--- config.mk ---
export PLATFORM = asap7
export DESIGN_NAME = keypad_entry_flat
export DESIGN_NICKNAME = d
export VERILOG_FILES = /design/src/rtl/keypad_pkg.sv /design/src/rtl/keypad_if.sv /design/src/rtl/keypad_scanner.sv /design/src/rtl/keypad_entry.sv /design/src/flat_wrapper.sv
export SDC_FILE = /design/constraint.sdc
export NUM_CORES = 1
export LEC_CHECK = 0
export ABC_AREA = 1
export BUFFER_PORTS_ARGS = -buffer_cell BUFx2_ASAP7_75t_R
export CORE_ASPECT_RATIO = 1.25
export CORE_MARGIN = 1
export CORE_UTILIZATION = 50
export CORNER = BC
export DETAILED_ROUTE_END_ITERATION = 8
export PLACE_DENSITY_LB_ADDON = 0.25
export SLEW_MARGIN = 30
export SYNTH_ARGS = -nofsm -noshare
export SYNTH_HDL_FRONTEND = slang
export SYNTH_HIERARCHICAL = 1
export SYNTH_MINIMUM_KEEP_SIZE = 0
export SYNTH_SLANG_ARGS = --single-unit
--- constraint.sdc ---
# times in ps, capacitances in fF
create_clock -name clk -period 190 [get_ports clk]
set_clock_uncertainty 5 [all_clocks]
set_input_delay 28.5 -clock clk [delete_from_list [all_inputs] [get_ports clk]]
set_output_delay 28.5 -clock clk [all_outputs]
set_load 2 [all_outputs]
--- src/rtl/keypad_pkg.sv ---
// keypad_pkg: shared definitions for the oven keypad entry block.
//   - parameter defaults for the scan divider and debounce depth
//   - key codes for the two command keys (clear, start)
//   - entry FSM state encoding
//   - key_map(): (row, column) -> key code lookup for the 4x3 keypad
package keypad_pkg;

    localparam int SCAN_DIV_DEFAULT = 1000;
    localparam int DEBOUNCE_DEFAULT = 4;

    localparam logic [3:0] KEY_CLEAR = 4'hA;
    localparam logic [3:0] KEY_START = 4'hB;

    typedef enum logic [1:0] {
        SCAN    = 2'd0,
        CONFIRM = 2'd1,
        HELD    = 2'd2,
        RELEASE = 2'd3
    } state_t;

    // Rows 0..2 hold digits 1..9 in reading order; row 3 is '*', '0', '#'.
    function automatic logic [3:0] key_map(input logic [1:0] row, input logic [1:0] col);
        if (row == 2'd3) begin
            case (col)
                2'd0:    key_map = KEY_CLEAR;
                2'd1:    key_map = 4'd0;
                default: key_map = KEY_START;
            endcase
        end else begin
            key_map = {2'b00, row} * 4'd3 + {2'b00, col} + 4'd1;
        end
    endfunction

endpackage

--- src/rtl/keypad_if.sv ---
// keypad_if: bundles the keypad matrix pins, the oven-idle qualifier and the
// entry outputs (BCD time, key event, command pulses).
//   master : the keypad_entry block (drives rows and all results)
//   slave  : the surrounding system (drives enable and the column pins)
interface keypad_if;
    logic       enable;
    logic [2:0] col_in;
    logic [3:0] row_out;
    logic [3:0] seconds_ones;
    logic [3:0] seconds_tens;
    logic [3:0] minutes;
    logic       key_valid;
    logic [3:0] key_code;
    logic       start_pulse;
    logic       clear_pulse;

    modport master (
        input  enable, col_in,
        output row_out, seconds_ones, seconds_tens, minutes,
               key_valid, key_code, start_pulse, clear_pulse
    );

    modport slave (
        output enable, col_in,
        input  row_out, seconds_ones, seconds_tens, minutes,
               key_valid, key_code, start_pulse, clear_pulse
    );
endinterface

--- src/rtl/keypad_scanner.sv ---
// keypad_scanner: drives the keypad rows one at a time and decodes one full
// four-row scan into a single key observation.
//   clk, rst     : system clock, async active-high reset
//   col_in       : raw active-low columns (asynchronous to clk)
//   row_out      : active-low row drive, exactly one bit low
//   scan_done    : one-cycle pulse after the last row of a scan is sampled
//   key_present  : with scan_done, exactly one key was down in the scan
//   key_code     : with scan_done and key_present, the code of that key
module keypad_scanner
    import keypad_pkg::*;
#(
    parameter int SCAN_DIV = SCAN_DIV_DEFAULT
) (
    input  logic       clk,
    input  logic       rst,
    input  logic [2:0] col_in,
    output logic [3:0] row_out,
    output logic       scan_done,
    output logic       key_present,
    output logic [3:0] key_code
);

    localparam int DW = $clog2(SCAN_DIV);

    logic [2:0]    col_meta, col_sync;
    logic [DW-1:0] div_cnt;
    logic [1:0]    row;
    logic          acc_found, acc_bad;
    logic [3:0]    acc_code;

    logic          slot_end;
    logic [2:0]    col_low;
    logic          row_hit, row_multi, prev_found, prev_bad;
    logic [1:0]    hit_col;
    logic          found_n, bad_n;
    logic [3:0]    code_n;

    assign slot_end = (div_cnt == DW'(SCAN_DIV - 1));
    assign row_out  = ~(4'b0001 << row);

    // Fold the current row's sample into the running scan result. Row 0
    // starts a fresh scan, so the accumulators are ignored there.
    always_comb begin
        // NOTE: every signal gets a value before any branch so no latch is inferred.
        col_low    = ~col_sync;
        row_hit    = |col_low;
        row_multi  = (col_low[0] & col_low[1]) | (col_low[0] & col_low[2]) |
                     (col_low[1] & col_low[2]);
        hit_col    = col_low[0] ? 2'd0 : (col_low[1] ? 2'd1 : 2'd2);
        prev_found = (row == 2'd0) ? 1'b0 : acc_found;
        prev_bad   = (row == 2'd0) ? 1'b0 : acc_bad;
        found_n    = prev_found | row_hit;
        // Two columns in one row, or hits in two rows, make the scan ambiguous.
        bad_n      = prev_bad | row_multi | (prev_found & row_hit);
        code_n     = row_hit ? key_map(row, hit_col) : acc_code;
    end

    always_ff @(posedge clk or posedge rst) begin
        if (rst) begin
            // Idle columns read high, so the synchronizer resets to released.
            col_meta    <= 3'b111;
            col_sync    <= 3'b111;
            div_cnt     <= '0;
            row         <= 2'd0;
            acc_found   <= 1'b0;
            acc_bad     <= 1'b0;
            acc_code    <= 4'd0;
            scan_done   <= 1'b0;
            key_present <= 1'b0;
            key_code    <= 4'd0;
        end else begin
            // NOTE: non-blocking assignments keep every flop sampling pre-edge values.
            col_meta  <= col_in;
            col_sync  <= col_meta;
            scan_done <= 1'b0;
            if (slot_end) begin
                div_cnt   <= '0;
                row       <= row + 2'd1;
                acc_found <= found_n;
                acc_bad   <= bad_n;
                acc_code  <= code_n;
                if (row == 2'd3) begin
                    scan_done   <= 1'b1;
                    key_present <= found_n & ~bad_n;
                    key_code    <= code_n;
                end
            end else begin
                div_cnt <= div_cnt + 1'b1;
            end
        end
    end

endmodule

--- src/rtl/keypad_entry.sv ---
// keypad_entry: oven cook-time keypad. Scans a 4x3 matrix, debounces presses
// and releases over whole scans, and shifts digits into an M:SS BCD display.
//   clk, rst : system clock, async active-high reset
//   kif      : keypad_if.master -- enable, col_in in; row_out, minutes,
//              seconds_tens, seconds_ones, key_valid, key_code,
//              start_pulse, clear_pulse out
// '*' clears the time, '#' requests start, digits shift in from the right.
module keypad_entry
    import keypad_pkg::*;
#(
    parameter int SCAN_DIV = SCAN_DIV_DEFAULT,
    parameter int DEBOUNCE = DEBOUNCE_DEFAULT
) (
    input logic      clk,
    input logic      rst,
    keypad_if.master kif
);

    localparam int CW = $clog2(DEBOUNCE + 1);

    state_t        state, state_n;
    logic [CW-1:0] cnt, cnt_n;
    logic [3:0]    cand, cand_n;
    logic          accept;

    logic          scan_done, key_present;
    logic [3:0]    scan_code;

    logic [1:0]    entry_cnt;
    logic [3:0]    ones, tens, mins;
    logic          key_valid_q, start_q, clear_q;
    logic [3:0]    key_code_q;

    keypad_scanner #(.SCAN_DIV(SCAN_DIV)) u_scan (
        .clk        (clk),
        .rst        (rst),
        .col_in     (kif.col_in),
        .row_out    (kif.row_out),
        .scan_done  (scan_done),
        .key_present(key_present),
        .key_code   (scan_code)
    );

    always_ff @(posedge clk or posedge rst) begin
        if (rst) begin
            state <= SCAN;
            cnt   <= '0;
            cand  <= 4'd0;
        end else begin
            state <= state_n;
            cnt   <= cnt_n;
            cand  <= cand_n;
        end
    end

    // Debounce FSM: advances only on scan boundaries. accept marks the one
    // scan on which a press becomes confirmed.
    always_comb begin
        state_n = state;
        cnt_n   = cnt;
        cand_n  = cand;
        accept  = 1'b0;
        if (scan_done) begin
            unique case (state)
                SCAN: if (key_present) begin
                    cand_n = scan_code;
                    cnt_n  = CW'(1);
                    if (DEBOUNCE <= 1) begin
                        state_n = HELD;
                        accept  = 1'b1;
                    end else begin
                        state_n = CONFIRM;
                    end
                end
                CONFIRM: if (key_present && scan_code == cand) begin
                    if (int'(cnt) + 1 >= DEBOUNCE) begin
                        state_n = HELD;
                        accept  = 1'b1;
                    end else begin
                        cnt_n = cnt + 1'b1;
                    end
                end else begin
                    state_n = SCAN;
                end
                HELD: if (!key_present) begin
                    cnt_n   = CW'(1);
                    state_n = (DEBOUNCE <= 1) ? SCAN : RELEASE;
                end
                RELEASE: if (key_present) begin
                    state_n = HELD;
                end else if (int'(cnt) + 1 >= DEBOUNCE) begin
                    state_n = SCAN;
                end else begin
                    cnt_n = cnt + 1'b1;
                end
                default: state_n = SCAN;
            endcase
        end
    end

    // Time entry. An entry count of zero means the next digit starts a new
    // time from 0:00, which is how a digit after '#' replaces the old time.
    always_ff @(posedge clk or posedge rst) begin
        if (rst) begin
            entry_cnt   <= 2'd0;
            ones        <= 4'd0;
            tens        <= 4'd0;
            mins        <= 4'd0;
            key_valid_q <= 1'b0;
            key_code_q  <= 4'd0;
            start_q     <= 1'b0;
            clear_q     <= 1'b0;
        end else begin
            key_valid_q <= accept;
            start_q     <= 1'b0;
            clear_q     <= 1'b0;
            if (accept) begin
                key_code_q <= scan_code;
                if (scan_code == KEY_CLEAR) begin
                    ones      <= 4'd0;
                    tens      <= 4'd0;
                    mins      <= 4'd0;
                    entry_cnt <= 2'd0;
                    clear_q   <= 1'b1;
                end else if (scan_code == KEY_START) begin
                    start_q   <= kif.enable & (|{mins, tens, ones});
                    entry_cnt <= 2'd0;
                end else if (kif.enable && entry_cnt == 2'd0) begin
                    mins      <= 4'd0;
                    tens      <= 4'd0;
                    ones      <= scan_code;
                    entry_cnt <= 2'd1;
                end else if (kif.enable && entry_cnt != 2'd3 && ones <= 4'd5) begin
                    // Shifting is refused when the old ones digit would
                    // become a tens-of-seconds digit above 5.
                    mins      <= tens;
                    tens      <= ones;
                    ones      <= scan_code;
                    entry_cnt <= entry_cnt + 2'd1;
                end
            end
        end
    end

    assign kif.seconds_ones = ones;
    assign kif.seconds_tens = tens;
    assign kif.minutes      = mins;
    assign kif.key_valid    = key_valid_q;
    assign kif.key_code     = key_code_q;
    assign kif.start_pulse  = start_q;
    assign kif.clear_pulse  = clear_q;

endmodule

--- src/flat_wrapper.sv ---
// flat-port wrapper written by rule: the top's interface ports become plain ports
module keypad_entry_flat import keypad_pkg::*;
#(
    parameter int SCAN_DIV = SCAN_DIV_DEFAULT,
    parameter int DEBOUNCE = DEBOUNCE_DEFAULT
)
  (clk, rst, kif_enable, kif_col_in, kif_row_out, kif_seconds_ones, kif_seconds_tens, kif_minutes, kif_key_valid, kif_key_code, kif_start_pulse, kif_clear_pulse);
  keypad_if kif_i ();
  input logic clk;
  input logic rst;
  input wire logic [$bits(kif_i.enable)-1:0] kif_enable;
  input wire logic [$bits(kif_i.col_in)-1:0] kif_col_in;
  output wire logic [$bits(kif_i.row_out)-1:0] kif_row_out;
  output wire logic [$bits(kif_i.seconds_ones)-1:0] kif_seconds_ones;
  output wire logic [$bits(kif_i.seconds_tens)-1:0] kif_seconds_tens;
  output wire logic [$bits(kif_i.minutes)-1:0] kif_minutes;
  output wire logic [$bits(kif_i.key_valid)-1:0] kif_key_valid;
  output wire logic [$bits(kif_i.key_code)-1:0] kif_key_code;
  output wire logic [$bits(kif_i.start_pulse)-1:0] kif_start_pulse;
  output wire logic [$bits(kif_i.clear_pulse)-1:0] kif_clear_pulse;
  assign kif_i.enable = kif_enable;
  assign kif_i.col_in = kif_col_in;
  assign kif_row_out = kif_i.row_out;
  assign kif_seconds_ones = kif_i.seconds_ones;
  assign kif_seconds_tens = kif_i.seconds_tens;
  assign kif_minutes = kif_i.minutes;
  assign kif_key_valid = kif_i.key_valid;
  assign kif_key_code = kif_i.key_code;
  assign kif_start_pulse = kif_i.start_pulse;
  assign kif_clear_pulse = kif_i.clear_pulse;
  keypad_entry #(.SCAN_DIV(SCAN_DIV), .DEBOUNCE(DEBOUNCE)) u_core (.clk(clk), .rst(rst), .kif(kif_i));
endmodule
==> impl_metrics.toml, run 1 <==
[detailed_routing]
drtAntennaViolNets = 0
avgRoutedWirePerCell_um = 1.48
drt_iter0_drc = 32
vias = 3240
dr.pass1.iters = 2
m2Wirelength_um = 293
drt_wl_total_um = 844
drc = 0
wl_m4_um = 41
routed-wl-m3_um = 484
via_per_inst = 5.68

[setup_path]
slowest_stage = "DFFASRHQNx1"
path_max_fanout = 11
rrSetupSlack_ps = -3
critPathRequiredTime_ps = 226
max_stage_delay_ps = 44
r2r_cells = 9
timing.rr.start = "u_core/u_scan/key_code[1]$_DFFE_PP0P_"
arrival_ps = 229
r2r-end = "u_core/kif.seconds_tens[0]$_DFFE_PP0P_"
path_cells = "INVx2, XOR2x2, NAND2x1, NOR2x1, NAND3x2, NOR2x2, BUFx6f, NAND3x1, OAI21x1"
crit_path_end_kind = "flop"
start_kind = "flop"
path_class = "reg2reg"

[logic_synthesis]
post-synth-top-count-cell = "DFFASRHQNx1"
postSynthCellCount = 341
synth-seq-cells = 60
syn_avg_cell_area_um2 = 0.148
synth.distinct_cells = 28
synth.top_cell.area_share = 0.450
syn_area_um2 = 50.5
async_flop_share = 1.00
ys_seq_area_frac = 0.450
yosys.area.top_type = "DFFASRHQNx1"
synth_ff_type = "DFFASRHQNx1"
yosys_warnings = 34
synthTopCellsByArea = "DFFASRHQNx1 (45%), OAI21x1 (9.0%), NOR2x1 (6.2%)"
yosys-top-cells-count = "DFFASRHQNx1 (60), INVx1 (56), OAI21x1 (39), NOR2x1 (36), NAND2x1 (24)"

[place]
gp_congestion = 0.531
place_worst_setup_slack_ps = 1.71
io_buffers = 28
dp_hpwl_um = 622
dpl.cell_count = 526

[global_route]
grt_max_degree = 31
overflow = 0
grt_pass1_wl_um = 1410
grt_pass1_vias = 3165
grt_use_total = 0.0746

[final_layout]
finalNetCount = 489
post_route_cells_drive_above_1_share = 0.328
multiInputGateArea_um2 = 24.0
n_fill_cell = 514
seqCellArea_um2 = 22.7
n_antenna_cell = 0
areaGrowthSynthToFinish_pct = 25.5
finalNonFillerCells = 570

[power_and_ir_drop]
p_leak_uw = 0.0376
p_per_area_nw_per_um2 = 11800
report.power.total_uw = 750
ir_drop_mv = 5.35

[hold_path]
worstHoldStart = "kif_enable"
hold_path_end = "u_core/kif.start_pulse$_DFF_PP0_"
hold_depth = 4
min_path_type = "in2reg"

[sta]
finalHoldViolCount = 0
fmax_ghz = 5.18
rsz0062_at_grt = "yes"
min_period_over_period = 1.02
setup-violations-final = 13
min_period_ps = 193
maxSlewHeadroom = 0.740
worst_slew_pin_slew_ps = 83.3
setup_ws_ps = -3.22
slew_viol_final = 0

[outcome]
violations = "setup timing"
status = "finished, violations left"

[cts]
clk_path_buf_depth = 2
clkSinkCount = 60
path_clk_slew_ps = 15
clkLatencyLatePin_ps = 46
numCtsBuffers = 9
htreeDepth = 3
cts_tree = "done"
cts-root-buf = "BUFx4"

[die]
io_pins = 29
dieArea_um2 = 146
start_util = 0.509
die_h_um = 13.2
rows = 41
core-area_um2 = 99.2
fp.dieW_um = 11.0

[flow_run]
max-cap-violations = 0
==> area by class of cell <==
class	count	share of cell area
Tie cell	60	0.0414
Sequential cell	60	0.359
Timing Repair Buffer	84	0.114
Clock inverter	3	0.00345
Tap cell	82	0.0377
Multi-Input combinational cell	210	0.378
Inverter	58	0.0423
Clock buffer	13	0.0248
==> worst max-delay path, delay by kind of cell, from the launching register on <==
family	cells	cell delay [ps]
compound gates	1	9
xor+xnor	1	22
buf+inv	2	34
flops	1	43
simple gates	5	69
==> metal layers <==
| layer | global-route usage | part of all wire | up-vias |
|---|---|---|---|
| M1 | - | - | 1294 |
| M3 | 0.173 | 0.57 | 91 |
| M2 | 0.138 | 0.35 | 1833 |
| M4 | 0.0176 | 0.049 | 22 |
| M5 | 0.0334 | 0.028 | 0 |
| M6 | 0 | 0 | 0 |
| M7 | 0 | 0 | - |
==> worst max path at each step <==
| stage | start | slack [ps] | to |
|---|---|---|---|
| floorplan | u_core/u_scan/key_code[1]$_DFFE_PP0P_ | -24 | u_core/kif.seconds_ones[2]$_DFFE_PP0P_ |
| global placement | u_core/u_scan/key_code[3]$_DFFE_PP0P_ | 6 | u_core/kif.key_code[0]$_DFFE_PP0P_ |
| detailed placement | u_core/u_scan/key_code[1]$_DFFE_PP0P_ | 2 | u_core/state[0]$_DFFE_PP0P_ |
| CTS | u_core/u_scan/row[0]$_DFFE_PP0P_ | -4 | kif_row_out[0] |
| global route | u_core/u_scan/key_code[1]$_DFFE_PP0P_ | -7 | u_core/kif.seconds_tens[0]$_DFFE_PP0P_ |
| finish | u_core/u_scan/key_code[1]$_DFFE_PP0P_ | -3 | u_core/kif.seconds_tens[0]$_DFFE_PP0P_ |
==> cells in the final DEF, fill, tap and decap left out, types with 3 or more instances in the layout <==
cell type,instances
DFFASRHQNx1,60
INVx3,3
AND3x1,5
BUFx4,9
XOR2x2,9
NAND3x1,18
INVx1,50
BUFx2,38
NOR2x2,10
BUFx6f,7
BUFx3,40
INVx2,7
NAND2x2,5
AND2x2,15
TIEHIx1,60
OA21x2,7
OAI21x1,39
NOR2x1,34
AOI21x1,12
AO21x1,16
NOR3x1,4
AND4x1,3
NAND2x1,23
==> registers in the layout (all words and copies together), names as in the netlist, 2 cells and up <==
| name | cells |
|---|---|
| u_core/cand | 4 |
| u_core/cnt | 3 |
| u_core/entry_cnt | 2 |
| u_core/kif.key_code | 4 |
| u_core/kif.minutes | 4 |
| u_core/kif.seconds_ones | 4 |
| u_core/kif.seconds_tens | 4 |
| u_core/state | 2 |
| u_core/u_scan/acc_code | 4 |
| u_core/u_scan/col_meta | 3 |
| u_core/u_scan/col_sync | 3 |
| u_core/u_scan/div_cnt | 10 |
| u_core/u_scan/key_code | 4 |
| u_core/u_scan/row | 2 |
==> cell families (layout without fill, tap and decap cells) <==
group           after synthesis  after routing  synth area share
compound gates               76             76             0.165
xor+xnor                     11             11            0.0349
buf+inv                      69            158            0.0814
flops                        60             60             0.450
other cells                   2             60           0.00173
simple gates                123            123             0.267
==> timing repair <==
item,in CTS,in global routing
hold buffers,11,0
gates resized for setup,6,11
gates cloned,1,0
pin swaps,3,8
setup buffers,5,11
setup endpoints to repair,5,25
endpoints found under the hold margin,6,0
==> metrics by stage <==
stage	TNS, ps	hold WS (ps)	util	instance area (µm²)
after floorplan	-346	13.5	-	53.1
after global placement	0	24.7	0.592	58.7
after detailed placement	0	24.6	0.592	58.7
after CTS	-5.75	5.12	0.625	62.0
after global routing	-130	4.34	0.639	63.4
final	-20.1	6.01	0.639	63.4
==> power breakdown <==
group	switching, µW	internal, µW
Clock	180	209
Combinational	32.5	12.7
Sequential	1.94	313
Total	215	535
Power figures use the tool's default switching activity.
==> inputs of run 2 (changes only) <==
BUFFER_PORTS_ARGS = -buffer_cell BUFx3_ASAP7_75t_R   (was -buffer_cell BUFx2_ASAP7_75t_R)
CORE_UTILIZATION = 25   (was 50)
==> run 2 against run 1 <==
Effect of this change: the run still ends with setup timing unresolved; core utilization is 31 points lower; flip-flop and latch count stayed put; register-to-register slack better by 3 ps; worst hold slack worse by 2.4 ps; critical path depth is 3 lower; combinational power hardly changed; cell count is 6.5% higher; critical endpoint unchanged; largest cell class unchanged; largest power group unchanged.
==> impl_metrics.toml, run 2 (synthesis results as in run 1) <==
[outcome]
status = "finished, violations left"
violations = "setup timing"

[power_and_ir_drop]
ir_drop_mv = 3.98
report.power.total_uw = 782
p_leak_uw = 0.0393
p_per_area_nw_per_um2 = 11900

[final_layout]
finalNetCount = 492
mostFrequentLayoutCells = "BUFx3 (67), DFFASRHQNx1 (60), TIEHIx1 (60), INVx1 (51), OAI21x1 (39)"
areaGrowthSynthToFinish_pct = 30.0
n_antenna_cell = 0
post_route_cells_drive_above_1_share = 0.332
largest_reg_flops = 10
final_common_cell = "BUFx3"
registers.top_by_ff_count = "u_core/u_scan/div_cnt"
finalNonFillerCells = 607
fin_util = 0.331

[setup_path]
r2r_cells = 6
slowest_stage = "DFFASRHQNx1"
arrival_ps = 218
start_kind = "flop"
path_class = "reg2reg"
path_cells = "INVx1, OR4x1, AOI21x1, BUFx6f, NAND3x1, OAI21x1"
crit_path_end_kind = "flop"
max_stage_delay_ps = 50
critPathRequiredTime_ps = 217
path_max_fanout = 7

[die]
start_util = 0.254
fp.dieW_um = 14.7
dieArea_um2 = 263
rows = 58
io_pins = 29
die_h_um = 17.9
core-area_um2 = 199

[global_route]
grt_pass1_vias = 3206
overflow = 0
grt_use_total = 0.0441
grt_pass1_wl_um = 1480
grt_max_degree = 31

[detailed_routing]
drt_wl_total_um = 897
vias = 3193
drc = 0
drt_iter0_drc = 46
avgRoutedWirePerCell_um = 1.48
drtAntennaViolNets = 0
dr.pass1.iters = 2
via_per_inst = 5.26

[cts]
cts-root-buf = "BUFx4"
path_clk_slew_ps = 15
cts_tree = "done"
clkLatencyLatePin_ps = 46
htreeDepth = 3
clk_path_buf_depth = 2
clkSinkCount = 60
numCtsBuffers = 9

[sta]
finalHoldViolCount = 0
setup_tns_ps = -0.336
worst_slew_pin_slew_ps = 75.0
maxSlewHeadroom = 0.766
min_period_over_period = 1.00
min_period_ps = 190
fmax_ghz = 5.26
hold_ws_ps = 3.65
slew_viol_final = 0
setup-violations-final = 2
setup_ws_ps = -0.241
rsz0062_at_grt = "yes"

[place]
gp_congestion = 0.541
dp_hpwl_um = 663
dpl.cell_count = 566
io_buffers = 28

[hold_path]
hold_depth = 4
min_path_type = "in2reg"

[flow_run]
max-cap-violations = 0
==> run 2: cell types whose count changed in the layout (fill, tap and decap cells not counted), moves of 2 or more <==
cell	before	now
AND2x4	1	3
BUFx2	38	11
BUFx3	40	67
NAND3x1	18	16
NAND3x2	2	4
==> run 2: worst paths after layout <==
check | from | end | slack [ps]
min in group asynchronous | rst | u_core/u_scan/key_code[1]$_DFFE_PP0P_ | 4
hold reg to reg | u_core/u_scan/col_meta[0]$_DFF_PP1_ | u_core/u_scan/col_sync[0]$_DFF_PP1_ | 26
setup reg to reg | u_core/kif.seconds_ones[3]$_DFFE_PP0P_ | u_core/kif.seconds_tens[0]$_DFFE_PP0P_ | -0.2
max in group asynchronous | rst | u_core/u_scan/col_meta[2]$_DFF_PP1_ | 137
setup / recovery | u_core/kif.seconds_ones[3]$_DFFE_PP0P_ | u_core/kif.seconds_tens[0]$_DFFE_PP0P_ | -0.2
hold / removal | kif_enable | u_core/kif.start_pulse$_DFF_PP0_ | 4
==> run 2: per-stage QoR <==
| stage | setup WS [ps] | area (µm²) |
|---|---|---|
| global route | -6.79 | 65.7 |
| floorplan | -23.7 | 53.1 |
| finish | -0.241 | 65.7 |
| global placement | 1.64 | 60.7 |
| CTS | -1.33 | 63.9 |
| detailed placement | -0.211 | 60.7 |
==> run 2: power by group <==
group          internal, µW  leakage [µW]  switching [µW]
registers               313       0.00662            1.93
clock network           242       0.00160             179
logic                  13.1        0.0311            32.1
==> run 2: layout make-up <==
cell class | instances | area, µm²
clock buffers | 14 | 1.81
clock inverters | 2 | 0.160
fillers | 958 | 133
inverters | 58 | 2.65
multi-input cells | 212 | 24.6
flip-flops and latches | 60 | 22.7
well taps | 116 | 3.38
tie cells | 60 | 2.62
repair buffers | 85 | 7.73
==> run 2: metal layers <==
layer | track usage | routed length (µm)
M5 | 0.0124 | 15
M3 | 0.0945 | 487
M2 | 0.0864 | 334
M4 | 0.0215 | 60
M7 | 0 | 0
M6 | 0 | 0
==> run 2: critical path: cells and delay by family, from the launching register on <==
family                 cells  cell delay (ps)
and+or+nand+nor            2               51
buffers and inverters      2               35
DFF                        1               50
AOI/OAI and AO/OA          2               32
==> run 2: timing repair <==
action | CTS | global route
gates cloned | 0 | 3
setup buffers | 3 | 9
resized for setup | 6 | 11
endpoints found under the setup margin | 20 | 23
hold endpoints to repair | 34 | 0
hold buffers | 10 | 0
pin swaps | 2 | 6
==> inputs of run 3 (changes only) <==
CELL_PAD_IN_SITES_DETAIL_PLACEMENT = 0   (was unset)
CELL_PAD_IN_SITES_GLOBAL_PLACEMENT = 1   (was unset)
==> run 3 against run 2 <==
Effect of this change: critical endpoint is now u_core/kif.seconds_tens[2]$_DFFE_PP0P_; via count down 0.16%; first-iteration DRC count down 2.2%; flip-flop and latch count unchanged; core utilization down 0.26 points; die area unchanged; highest routed layer unchanged; total power down 1.3%; non-clock buffer count down 1; worst hold slack worse by 0.28 ps; combinational power up 1%; register-to-register slack about the same; setup slack worse by 1.3 ps; the run still ends with setup timing unresolved; largest cell class unchanged.
==> impl_metrics.toml, run 3 (synthesis results as in run 1) <==
[outcome]
status = "finished, violations left"
violations = "setup timing"

[hold_path]
hold_depth = 4
min_path_type = "in2reg"
hold_path_end = "u_core/kif.start_pulse$_DFF_PP0_"
worstHoldStart = "kif_enable"

[die]
rows = 58
fp.dieW_um = 14.7
core-area_um2 = 199
die_h_um = 17.9
start_util = 0.254
dieArea_um2 = 263
io_pins = 29

[sta]
setup-violations-final = 4
maxSlewHeadroom = 0.762
rsz0062_at_grt = "yes"
min_period_ps = 191
hold_ws_ps = 3.37
finalHoldViolCount = 0
worst_slew_pin_slew_ps = 76.1
min_period_over_period = 1.01
slew_viol_final = 0
setup_ws_ps = -1.50
fmax_ghz = 5.22

[final_layout]
mostFrequentLayoutCells = "BUFx3 (65), DFFASRHQNx1 (60), TIEHIx1 (60), INVx1 (52), OAI21x1 (39)"
largest_reg_flops = 10
areaGrowthSynthToFinish_pct = 29.0
n_antenna_cell = 0
finalNetCount = 491
final_common_cell = "BUFx3"
design_area_um2 = 65.2
registers.top_by_ff_count = "u_core/u_scan/div_cnt"
post_route_cells_drive_above_1_share = 0.327
fin_util = 0.328

[place]
gp_congestion = 0.514
io_buffers = 28
dp_hpwl_um = 680
place_worst_setup_slack_ps = -1.80
placed_cell_area_um2 = 60.6

[setup_path]
critPathRequiredTime_ps = 225
crit_path_start = "u_core/u_scan/key_code[1]$_DFFE_PP0P_"
arrival_ps = 227
slowest_stage = "DFFASRHQNx1"
path_max_fanout = 5
crit_family = "simple AND/OR/NAND/NOR gates"
r2r-end = "u_core/kif.seconds_tens[2]$_DFFE_PP0P_"
start_kind = "flop"
timing.rr.start = "u_core/u_scan/key_code[1]$_DFFE_PP0P_"
crit_path_end_kind = "flop"
critical_path_buf_inv_count = 2
max_stage_delay_ps = 43
path_cells = "INVx2, XOR2x2, NAND2x1, NOR2x1, NAND3x2, NOR2x2, BUFx6f, NAND3x1, OAI21x1"
path_class = "reg2reg"
r2r_cells = 9
rrSetupSlack_ps = -1

[global_route]
grt_pass1_vias = 3121
grt_use_total = 0.0445
grt_max_degree = 31
grt_pass1_wl_um = 1470
overflow = 0

[detailed_routing]
dr.pass1.iters = 3
vias = 3188
avgRoutedWirePerCell_um = 1.48
drtAntennaViolNets = 0
drt_wl_total_um = 896
drt_iter0_drc = 45
drc = 0
via_per_inst = 5.26

[cts]
clkLatencyLatePin_ps = 46
cts_tree = "done"
numCtsBuffers = 9
cts-root-buf = "BUFx4"
clkSinkCount = 60
htreeDepth = 3
clk_path_buf_depth = 2
path_clk_slew_ps = 15

[power_and_ir_drop]
p_leak_uw = 0.0388
report.power.total_uw = 771
ir_drop_mv = 3.65
p_per_area_nw_per_um2 = 11800

[flow_run]
max-cap-violations = 0
==> run 3: stage by stage <==
| stage | setup TNS, ps | std cells |
|---|---|---|
| final | -2.26 | 606 |
| after floorplan | -346 | 399 |
| after CTS | -36.4 | 596 |
| after detailed placement | -6.94 | 565 |
| after global routing | -138 | 606 |
| after global placement | 0 | 565 |
==> run 3: timing repair <==
action | CTS | global route
gates resized for setup | 6 | 7
setup buffers | 3 | 7
endpoints found under the setup margin | 23 | 26
pin swaps | 1 | 4
hold endpoints to repair | 6 | 0
cloned | 1 | 3
hold buffers | 11 | 0
==> run 3: area by class of cell <==
cell class / instances / area, µm²
clock buffers: 16 / 1.90
repair buffers: 84 / 7.58
fillers: 959 / 134
inverters: 58 / 2.64
flip-flops and latches: 60 / 22.7
multi-input cells: 212 / 24.3
well taps: 116 / 3.38
tie cells: 60 / 2.62
==> run 3: worst max path at each step <==
stage	to	depth (start not counted)
after floorplan	u_core/kif.seconds_ones[2]$_DFFE_PP0P_	10
after global placement	u_core/kif.minutes[2]$_DFFE_PP0P_	8
final	u_core/kif.seconds_tens[2]$_DFFE_PP0P_	9
after detailed placement	u_core/kif.seconds_tens[2]$_DFFE_PP0P_	8
after CTS	u_core/kif.key_code[1]$_DFFE_PP0P_	9
after global routing	u_core/kif.key_code[1]$_DFFE_PP0P_	9
==> run 3: worst min-delay path: cells and delay by family <==
family	cells	cell delay [ps]
buf+inv	2	18
simple gates	2	20
==> run 3: metal layers <==
layer,vias up,GRT usage,part of all wire,wire length (µm)
M5,0,0.0190,0.027,24
M2,1790,0.0921,0.39,352
M3,77,0.0930,0.53,477
M6,0,0,0,0
M7,-,0,0,0
M1,1300,-,-,-
M4,21,0.0134,0.047,42
==> run 3: where the power goes <==
part | total (µW) | switching [µW] | internal (µW)
registers | 315 | 1.95 | 313
logic | 45.8 | 32.3 | 13.5
clock network | 410 | 172 | 238
total | 771 | 207 | 565
